[src/rtl/cgp_frame_pkg.sv]
// Shared constants, state encoding and the quantizer function for the CGP feature framer.
package cgp_frame_pkg;

  localparam int N_FEAT  = 9;
  localparam int RAW_W   = 8;
  localparam int Q_W     = 2;
  localparam int FRAME_W = N_FEAT * Q_W;

  typedef enum logic [1:0] {FILL, FULL, DROP} frame_state_t;

  // Unsigned thresholding; a sample equal to a threshold takes the higher code.
  function automatic logic [Q_W-1:0] quantize(
    input logic [RAW_W-1:0] x,
    input logic [RAW_W-1:0] t1,
    input logic [RAW_W-1:0] t2,
    input logic [RAW_W-1:0] t3
  );
    if (x >= t3)      return 2'd3;
    else if (x >= t2) return 2'd2;
    else if (x >= t1) return 2'd1;
    else              return 2'd0;
  endfunction

endpackage

[src/rtl/cgp_quantizer.sv]
// Combinational 8-bit to 2-bit feature quantizer with fixed thresholds.
module cgp_quantizer
  import cgp_frame_pkg::*;
#(
  parameter logic [RAW_W-1:0] T1 = RAW_W'(64),
  parameter logic [RAW_W-1:0] T2 = RAW_W'(128),
  parameter logic [RAW_W-1:0] T3 = RAW_W'(192)
) (
  input  logic [RAW_W-1:0] x,
  output logic [Q_W-1:0]   q
);

  assign q = quantize(x, T1, T2, T3);

endmodule

[src/rtl/cgp_feature_framer.sv]
// Quantizes a raw sample stream into 9-feature frames and hands them to the classifier,
// double-buffered so the next frame can fill while the current one is held.
module cgp_feature_framer #(
  parameter int               N_FEAT = 9,
  parameter int               RAW_W  = 8,
  parameter int               Q_W    = 2,
  parameter logic [RAW_W-1:0] T1     = RAW_W'(64),
  parameter logic [RAW_W-1:0] T2     = RAW_W'(128),
  parameter logic [RAW_W-1:0] T3     = RAW_W'(192)
) (
  input  logic                    clk,
  input  logic                    rst,
  input  logic                    s_valid,
  output logic                    s_ready,
  input  logic [RAW_W-1:0]        s_data,
  input  logic                    s_last,
  output logic                    m_valid,
  input  logic                    m_ready,
  output logic [N_FEAT*Q_W-1:0]   m_frame,
  output logic                    err,
  output logic [15:0]             frame_cnt
);
  import cgp_frame_pkg::*;

  localparam int         FRAME_W  = N_FEAT * Q_W;
  localparam logic [3:0] LAST_IDX = 4'(N_FEAT - 1);

  if (!((T1 < T2) && (T2 < T3))) begin : g_bad_thresholds
    $error("cgp_feature_framer: thresholds must satisfy T1 < T2 < T3");
  end

  frame_state_t       state, state_n;
  logic [3:0]         idx, idx_n;
  logic [FRAME_W-1:0] asm_frame, asm_n, full_frame, load_frame;
  logic [Q_W-1:0]     q;
  logic               beat, slot_free, load, err_n;

  cgp_quantizer #(
    .T1 (T1),
    .T2 (T2),
    .T3 (T3)
  ) u_quantizer (
    .x (s_data),
    .q (q)
  );

  assign beat      = s_valid && s_ready;
  assign slot_free = !m_valid || m_ready;

  always_comb begin
    state_n    = state;
    idx_n      = idx;
    asm_n      = asm_frame;
    load       = 1'b0;
    load_frame = asm_frame;
    err_n      = 1'b0;
    full_frame = asm_frame;
    full_frame[FRAME_W-1 -: Q_W] = q;
    unique case (state)
      FILL: begin
        if (beat) begin
          if (idx < LAST_IDX) begin
            if (s_last) begin
              idx_n = 4'd0;
              err_n = 1'b1;
            end else begin
              asm_n[int'(idx)*Q_W +: Q_W] = q;
              idx_n = idx + 4'd1;
            end
          end else if (s_last) begin
            // The final sample goes straight into the outgoing frame when the slot is free.
            asm_n = full_frame;
            if (slot_free) begin
              load       = 1'b1;
              load_frame = full_frame;
              idx_n      = 4'd0;
            end else begin
              state_n = FULL;
            end
          end else begin
            err_n   = 1'b1;
            idx_n   = 4'd0;
            state_n = DROP;
          end
        end
      end
      FULL: begin
        if (slot_free) begin
          load       = 1'b1;
          load_frame = asm_frame;
          idx_n      = 4'd0;
          state_n    = FILL;
        end
      end
      DROP: begin
        if (beat && s_last) begin
          idx_n   = 4'd0;
          state_n = FILL;
        end
      end
      default: begin
        idx_n   = 4'd0;
        state_n = FILL;
      end
    endcase
  end

  // s_ready is registered from the next state so it never depends combinationally on inputs.
  always_ff @(posedge clk or posedge rst) begin
    if (rst) begin
      state     <= FILL;
      idx       <= 4'd0;
      asm_frame <= '0;
      s_ready   <= 1'b0;
      err       <= 1'b0;
    end else begin
      state     <= state_n;
      idx       <= idx_n;
      asm_frame <= asm_n;
      s_ready   <= (state_n != FULL);
      err       <= err_n;
    end
  end

  always_ff @(posedge clk or posedge rst) begin
    if (rst) begin
      m_valid   <= 1'b0;
      m_frame   <= '0;
      frame_cnt <= 16'd0;
    end else begin
      if (load) begin
        m_valid <= 1'b1;
        m_frame <= load_frame;
      end else if (m_valid && m_ready) begin
        m_valid <= 1'b0;
      end
      if (m_valid && m_ready) begin
        frame_cnt <= frame_cnt + 16'd1;
      end
    end
  end

endmodule

[config.mk]
export PLATFORM = asap7
export DESIGN_NAME = cgp_feature_framer
export DESIGN_NICKNAME = d
export VERILOG_FILES = /design/src/rtl/cgp_frame_pkg.sv /design/src/rtl/cgp_quantizer.sv /design/src/rtl/cgp_feature_framer.sv
export SDC_FILE = /design/constraint.sdc
export NUM_CORES = 1
export LEC_CHECK = 0
export BUFFER_PORTS_ARGS = -buffer_cell BUFx2_ASAP7_75t_R
export CORE_ASPECT_RATIO = 1.25
export CORE_MARGIN = 1
export CORE_UTILIZATION = 60
export CORNER = TC
export DETAILED_ROUTE_END_ITERATION = 7
export GPL_ROUTABILITY_DRIVEN = 0
export PLACE_DENSITY = 0.85
export SYNTH_ARGS = -nofsm -noshare
export SYNTH_HDL_FRONTEND = slang
export SYNTH_SLANG_ARGS = --single-unit
export TNS_END_PERCENT = 30
[constraint.sdc]
# times in ps, capacitances in fF
create_clock -name clk -period 870 [get_ports clk]
set_clock_uncertainty 10 [all_clocks]
set_input_delay 130.5 -clock clk [delete_from_list [all_inputs] [get_ports clk]]
set_output_delay 130.5 -clock clk [all_outputs]
set_load 1 [all_outputs]
==> results of run 1 <==
kinds of logic after synthesis:
logic type      after synthesis
buf+inv                      57
xor+xnor                     14
flops                        61
compound gates               52
simple gates                 89
other cells                   1
report_power, final:
group,switching [mW],total [mW],internal [mW]
combinational,0.0224,0.0499,0.0276
clock,0.0288,0.0627,0.0339
sequential,0.0135,0.108,0.0946
cells in the final DEF (no fill, tap or decap):
cell,count
BUFx3,1
OA211x2,3
NOR2x1,11
INVx2,1
BUFx8,2
AND3x1,6
OR3x1,9
AND5x1,2
OR4x2,1
INVx1,49
OAI22x1,1
AO21x1,9
XNOR2x2,11
OAI21x1,5
INVx4,1
AND4x1,2
OR5x1,5
BUFx2,53
BUFx10,3
OA21x2,32
DFFASRHQNx1,61
AND2x2,7
AO221x1,1
AOI211x1,1
XNOR2x1,2
TIEHIx1,61
NAND2x1,35
XOR2x2,1
OR4x1,9
OR2x2,2
state kept, by name, indices dropped and copies added, names as in the netlist:
name and count:
asm_frame 18, m_frame 18, frame_cnt 16, idx 4, state 2, err 1
m_valid 1, s_ready 1
final cells by class:
class | instances | share of cell area
Clock buffer | 15 | 0.0332
Inverter | 50 | 0.0433
Clock inverter | 1 | 0.00172
Multi-Input combinational cell | 155 | 0.313
Tie cell | 61 | 0.0524
Timing Repair Buffer | 44 | 0.0633
Sequential cell | 61 | 0.454
Tap cell | 68 | 0.0390
critical path, delay by kind of cell, from the launching register on:
family	cells	cell delay, ps
buffers and inverters	2	52
DFF	1	87
worst max-delay path by stage:
stage	start	end	slack, ps
5_1_grt	m_valid	m_valid	517
6_report	m_valid	m_valid	529
2_1_floorplan	m_ready	frame_cnt[10]	516
3_5_place_dp	m_ready	frame_cnt[10]	473
4_1_cts	m_valid	m_valid	528
3_3_place_gp	m_ready	frame_cnt[10]	475
per-layer routing:
layer	track usage	up-vias	routed length (um)
M1	-	1038	-
M6	0	0	0
M5	0.0319	0	29
M7	0	-	0
M2	0.151	1437	212
M4	0.0329	30	56
M3	0.164	138	328
stage by stage:
stage	hold slack [ps]	worst slack, ps	std cells
finish	48.7	529	455
global route	51.1	517	455
CTS	49.3	528	455
detailed placement	50.9	473	439
global placement	50.8	475	439
floorplan	46.9	516	334
==> impl_metrics.toml, run 1 <==
[run_status]
run_status = "complete, no violations"

[clocking]
clkTransAtPathRegs_ps = 30
htreeDepth = 3
cts_tree = "done"
root_buffer = "BUFx2"
cts_buffer_depth = 2
insertion_delay_ps = 62
holdBufCountCts = 0
postCtsSetupBuffers = 0
cts_resized = 0
cts.sinks = 61
cts_made_buffers = 9

[worst_setup_path]
worstPathRequired_ps = 730
crit_type = "flop to primary output"
r2r_setup_slack_ps = 539
critPathMaxStageDelay_ps = 87
arrival_ps = 201
r2r_end = "asm_frame[2]"
r2r_cells = 5
start_kind = "flop"
crit_chain = "INVx1 -> BUFx2"
rr_startpoint = "idx[3]"
crit_path_max_fanout = 7
endpoint_kind = "primary output"
cpMaxStageDelayCell = "DFFASRHQNx1"

[layout]
nets = 395
area_growth_pct = 21.8
final-seq-area_um2 = 23.1
post-route-cell-area_um2 = 50.9
antenna_cells = 0
multiInputGateArea_um2 = 15.9
drive_gt1_frac = 0.305
nFillCells = 343
final_util = 0.749

[hold_path]
min-delay-start = "asm_frame[7]"
worstHoldEndpoint = "asm_frame[7]"
hp-class = "flop to flop"
holdPathStages = 1

[global_route]
grt_pass1_vias = 2508
grt_start_max_net_pins = 62
grt_usage = 0.0771
grt-ovfl-total = 0
grt_pass1_wl_mm = 1.06

[yosys]
avgSynthCellArea_um2 = 0.152
synth_comb_area_leader = "simple AND/OR/NAND/NOR gates"
yosys.area.top_type = "DFFASRHQNx1"
ys_seq_area_frac = 0.554
synth_fa_ha_area_frac = 0
synth_seq_cells = 61
synth_cell_types = 25
yosys.cell_count.top_type = "DFFASRHQNx1"
synth_xor_area_frac = 0.0545
synth_compound_area_frac = 0.131
synth_common_cells = "61 x DFFASRHQNx1, 50 x INVx1, 35 x NAND2x1"
async_reset_ff_frac = 1.00
ys_warn_count = 1
synth-simple-area-share = 0.196
synthTopCellsByArea = "DFFASRHQNx1 55%, OA21x2 7.8%, NAND2x1 7.3%, INVx1 5.2%, XNOR2x2 4.2%"
synthesis.area_um2 = 41.8
synth_top_cell_area_share = 0.554
synth_ff_type = "DFFASRHQNx1"
syn-instance-count = 274

[timing]
finalCritPeriodShare = 0.393
slew_violations = 0
tightest_slew_ps = 270
timing.slew.headroom = 0.155
fmax_ghz = 2.93
fin_setup_tns_ps = 0
grt_setup_unrepaired = "false"
hold_viol_final = 0
period_minus_slack_ps = 341
setup_viol = 0

[floorplanning]
fp-row-count = 34
die_x_um = 9.46
die_h_um = 11.3
die_area_um2 = 107
coreArea_um2 = 67.9
start_util = 0.615
boundaryPins = 50

[routing]
vias = 2643
drt-initial-drc-count = 78
firstDrtPassIters = 3
drc = 0
vias_per_cell = 5.81
wl_per_cell_um = 1.38
ant_nets = 0
routed_wl_um = 626

[power_and_ir_drop]
power_density_mw_per_mm2 = 4340
fin_total_pwr_mw = 0.221
vdd_drop_max_v = 0.00111
leakagePower_nw = 33.1

[place]
dp_hpwl_um = 469
placed_cell_area_um2 = 49.1
io_buffers = 43

[job]
cap_violations = 0
Note: power is estimated with default switching activity, not from simulation.
==> run 2, diff against run 1 <==
CORE_UTILIZATION = 51   (was 60)
PLACE_DENSITY = 0.77   (was 0.85)
clock period = 305 ps   (was 870 ps; I/O delays follow)
==> impl_metrics.toml, run 2 (synthesis results as in run 1) <==
[run_status]
run_status = "complete, no violations"

[timing]
slew_violations = 0
timing.final.ws_setup_ps = 9.96
timing.slew.headroom = 0.653
hold-worst-slack_ps = 6.74
tightest_slew_ps = 111
finalCritPeriodShare = 0.967
period_minus_slack_ps = 295
fin_setup_tns_ps = 0
grt_setup_unrepaired = "false"
setup_viol = 0
hold_viol_final = 0
fmax_ghz = 3.39

[worst_setup_path]
worstPathRequired_ps = 339
crit_path_max_fanout = 6
r2r_cells = 5
r2r_setup_slack_ps = 10
arrival_ps = 329
r2r_end = "frame_cnt[9]"
crit_type = "flop to flop"
start_kind = "flop"
endpoint_kind = "flop"
rr_startpoint = "frame_cnt[2]"

[layout]
drive_gt1_frac = 0.328
antenna_cells = 0
area_growth_pct = 24.8
final_cell_mix = "61 x DFFASRHQNx1, 61 x TIEHIx1, 57 x BUFx2"
nets = 410
final_util = 0.649
post-route-cell-area_um2 = 52.1
instances_no_fill = 474
reg.largest.list = "asm_frame x18, m_frame x18, frame_cnt x16"

[hold_path]
worstHoldEndpoint = "idx[3]"
min-delay-start = "s_last"
hp-class = "primary input to flop"
holdPathStages = 3

[global_route]
grt_start_max_net_pins = 38
grt-ovfl-total = 0
grt_pass1_wl_mm = 1.12
grt_pass1_vias = 2610
grt_usage = 0.0714

[place]
dp_hpwl_um = 491
io_buffers = 43
dp_cells = 456
post-place-ws_ps = 12.1
placed_cell_area_um2 = 50.4

[floorplanning]
boundaryPins = 50
coreArea_um2 = 80.4
die_area_um2 = 122
die_x_um = 10.1
start_util = 0.520
fp-row-count = 37
die_h_um = 12.1

[routing]
drc = 0
ant_nets = 0
routed_wl_um = 665
vias_per_cell = 5.78
wl_per_cell_um = 1.40
vias = 2739
firstDrtPassIters = 4
drt-initial-drc-count = 32

[clocking]
clkTransAtPathRegs_ps = 29
postCtsSetupBuffers = 0
cts_buffer_depth = 2
cts_tree = "done"
root_buffer = "BUFx2"
cts.sinks = 61
htreeDepth = 3
insertion_delay_ps = 61
cts_made_buffers = 9

[power_and_ir_drop]
vdd_drop_max_v = 0.00314
power_density_mw_per_mm2 = 11800
fin_total_pwr_mw = 0.616
leakagePower_nw = 34.9

[job]
cap_violations = 0
-- run 2: changes by cell type in the layout (fill, tap and decap cells not counted), sizes merged --
cell and change:
BUF +14, INV -1
-- run 2: worst max-delay path: stages (launching register included) --
cell,delay (ps)
DFFASRHQNx1,65
OR2x2,27
OR5x1,54
OR4x2,59
OR3x1,34
XNOR2x2,29
-- run 2: worst max-delay path by stage --
| stage | depth (start not counted) | startpoint | end |
|---|---|---|---|
| CTS | 5 | frame_cnt[3] | frame_cnt[9] |
| detailed placement | 5 | frame_cnt[3] | frame_cnt[10] |
| global route | 5 | frame_cnt[2] | frame_cnt[9] |
| floorplan | 5 | frame_cnt[3] | frame_cnt[10] |
| global placement | 5 | frame_cnt[2] | frame_cnt[10] |
| finish | 5 | frame_cnt[2] | frame_cnt[9] |
-- run 2: cell type report --
cell class	instances	area, um^2
tie cells	61	2.67
repair buffers	59	4.59
multi-input cells	155	15.9
inverters	50	2.20
well taps	74	2.16
fillers	460	28.2
clock buffers	14	1.49
flip-flops and latches	61	23.1
-- run 2: power breakdown --
| part | total [mW] | internal [mW] | switching, mW |
|---|---|---|---|
| logic | 0.150 | 0.0832 | 0.0671 |
| clock network | 0.160 | 0.0816 | 0.0779 |
| registers | 0.307 | 0.270 | 0.0368 |
| total | 0.616 | 0.434 | 0.182 |
-- run 2: what timing repair did --
action	in CTS	in global routing
resized for setup	0	0
endpoints found under the setup margin	0	0
hold buffers	2	2
hold endpoints to repair	25	6
-- run 2: per-layer routing --
metal	track usage	vias to the layer above	wire, um
M7	0	-	0
M6	0	0	0
M5	0.0389	0	33
M4	0.0275	34	59
M3	0.143	131	336
M2	0.143	1509	236
M1	-	1065	-
==> run 3, diff against run 2 <==
ABC_CLOCK_PERIOD_IN_PS = 305   (was unset)
GPL_TIMING_DRIVEN = 0   (was unset)
==> impl_metrics.toml, run 3 (synthesis results as in run 1) <==
[hold_path]
holdPathStages = 3
hp-class = "primary input to flop"

[worst_setup_path]
endpoint_kind = "flop"
crit_path_max_fanout = 6
rr_startpoint = "frame_cnt[2]"
cp-startpoint = "frame_cnt[2]"
crit_chain = "OR2x2 -> OR5x1 -> OR4x2 -> OR3x1 -> XNOR2x2"
worstPathRequired_ps = 341
arrival_ps = 335
r2r_cells = 5
path_buf_inv = 0
r2r_setup_slack_ps = 6
start_kind = "flop"
critPathMaxStageDelay_ps = 66
cp-endpoint = "frame_cnt[9]"
worst-path-stages = 5
cpMaxStageDelayCell = "DFFASRHQNx1"
r2r_end = "frame_cnt[9]"
cp_top_family = "simple AND/OR/NAND/NOR gates"
crit_type = "flop to flop"

[timing]
timing.slew.headroom = 0.724
hold_viol_final = 0
period_minus_slack_ps = 299
slew_violations = 0
fin_setup_tns_ps = 0
finalCritPeriodShare = 0.982
grt_setup_unrepaired = "true"
hold-worst-slack_ps = 7.11
setup_viol = 0
fmax_ghz = 3.34
tightest_slew_ps = 88.2

[clocking]
cts_made_buffers = 9
clkTransAtPathRegs_ps = 30
insertion_delay_ps = 64
cts.sinks = 61
root_buffer = "BUFx2"
cts_buffer_depth = 2
htreeDepth = 3
cts_tree = "done"

[routing]
routed_wl_um = 703
drt-initial-drc-count = 48
vias_per_cell = 5.89
drc = 0
vias = 2833
firstDrtPassIters = 4
wl_per_cell_um = 1.46
ant_nets = 0

[layout]
drive_gt1_frac = 0.339
final-seq-area_um2 = 23.1
nets = 415
mostFrequentLayoutCell = "BUFx2"
antenna_cells = 0
multiInputGateArea_um2 = 15.9
final_cell_mix = "65 x BUFx2, 61 x DFFASRHQNx1, 61 x TIEHIx1"
area_growth_pct = 26.6
reg.largest.list = "asm_frame x18, m_frame x18, frame_cnt x16"
instances_no_fill = 481
nFillCells = 439

[global_route]
grt_start_max_net_pins = 25
grt_pass1_vias = 2596
grt_pass1_wl_mm = 1.16
grt_usage = 0.0749
grt-ovfl-total = 0

[floorplanning]
start_util = 0.520
die_area_um2 = 122
coreArea_um2 = 80.4
die_x_um = 10.1
boundaryPins = 50
die_h_um = 12.1
fp-row-count = 37

[run_status]
run_status = "complete, no violations"

[job]
cap_violations = 0

[power_and_ir_drop]
leakagePower_nw = 35.9
power_density_mw_per_mm2 = 11800
vdd_drop_max_v = 0.00355

[place]
io_buffers = 43
dp_cells = 453
dp_hpwl_um = 524
run 3: worst min path at each step:
stage                             from      endpoint  slack (ps)
after floorplan                m_ready       m_valid          32
after global routing            s_last        idx[3]           3
after CTS                          rst   m_frame[15]         0.3
after global placement    asm_frame[7]  asm_frame[7]          49
after detailed placement  asm_frame[7]  asm_frame[7]          49
final                           s_last        idx[3]           7
run 3: where the power goes:
part	switching, mW	leakage [nW]	internal [mW]	total (mW)
sequential	0.0344	11.2	0.269	0.304
combinational	0.0701	22.9	0.0854	0.156
clock	0.0847	1.88	0.0817	0.166
total	0.189	35.9	0.437	0.626
run 3: tightest hold or removal path, stage by stage:
cell and delay [ps]:
BUFx2 20, OR5x1 24, OAI21x1 8
run 3: per-stage QoR:
stage                     utilization  cell area [um^2]  power [mW]  setup WS (ps)
after floorplan                     -              44.4       0.422          -1.01
after global placement          0.618              49.7       0.457          -12.8
after detailed placement        0.626              50.3       0.462          -17.5
after CTS                       0.653              52.5       0.628           1.06
after global routing            0.658              52.9       0.647         -0.276
final                           0.658              52.9       0.626           5.51
run 3: layout make-up:
| type | count | share of cell area |
|---|---|---|
| flip-flops and latches | 61 | 0.437 |
| multi-input cells | 155 | 0.301 |
| repair buffers | 57 | 0.0885 |
| tie cells | 61 | 0.0505 |
| inverters | 50 | 0.0416 |
| well taps | 74 | 0.0408 |
| clock buffers | 14 | 0.0276 |
| plain buffers | 7 | 0.00993 |
| clock inverters | 2 | 0.00303 |
run 3: routing by layer:
metal / GRT usage / vias up / wire, um
M2: 0.150 / 1553 / 234
M7: 0 / - / 0
M5: 0.0399 / 0 / 34
M1: - / 1078 / -
M6: 0 / 0 / 0
M3: 0.150 / 168 / 364
M4: 0.0305 / 34 / 68
run 3: repair_timing:
action | 4_1_cts | 5_1_grt
hold endpoints to repair | 20 | 14
gates resized for setup | 0 | 1
hold buffers | 4 | 2
setup buffers | 3 | 3
cloned | 0 | 0
setup endpoints to repair | 4 | 7
pin swaps | 1 | 6
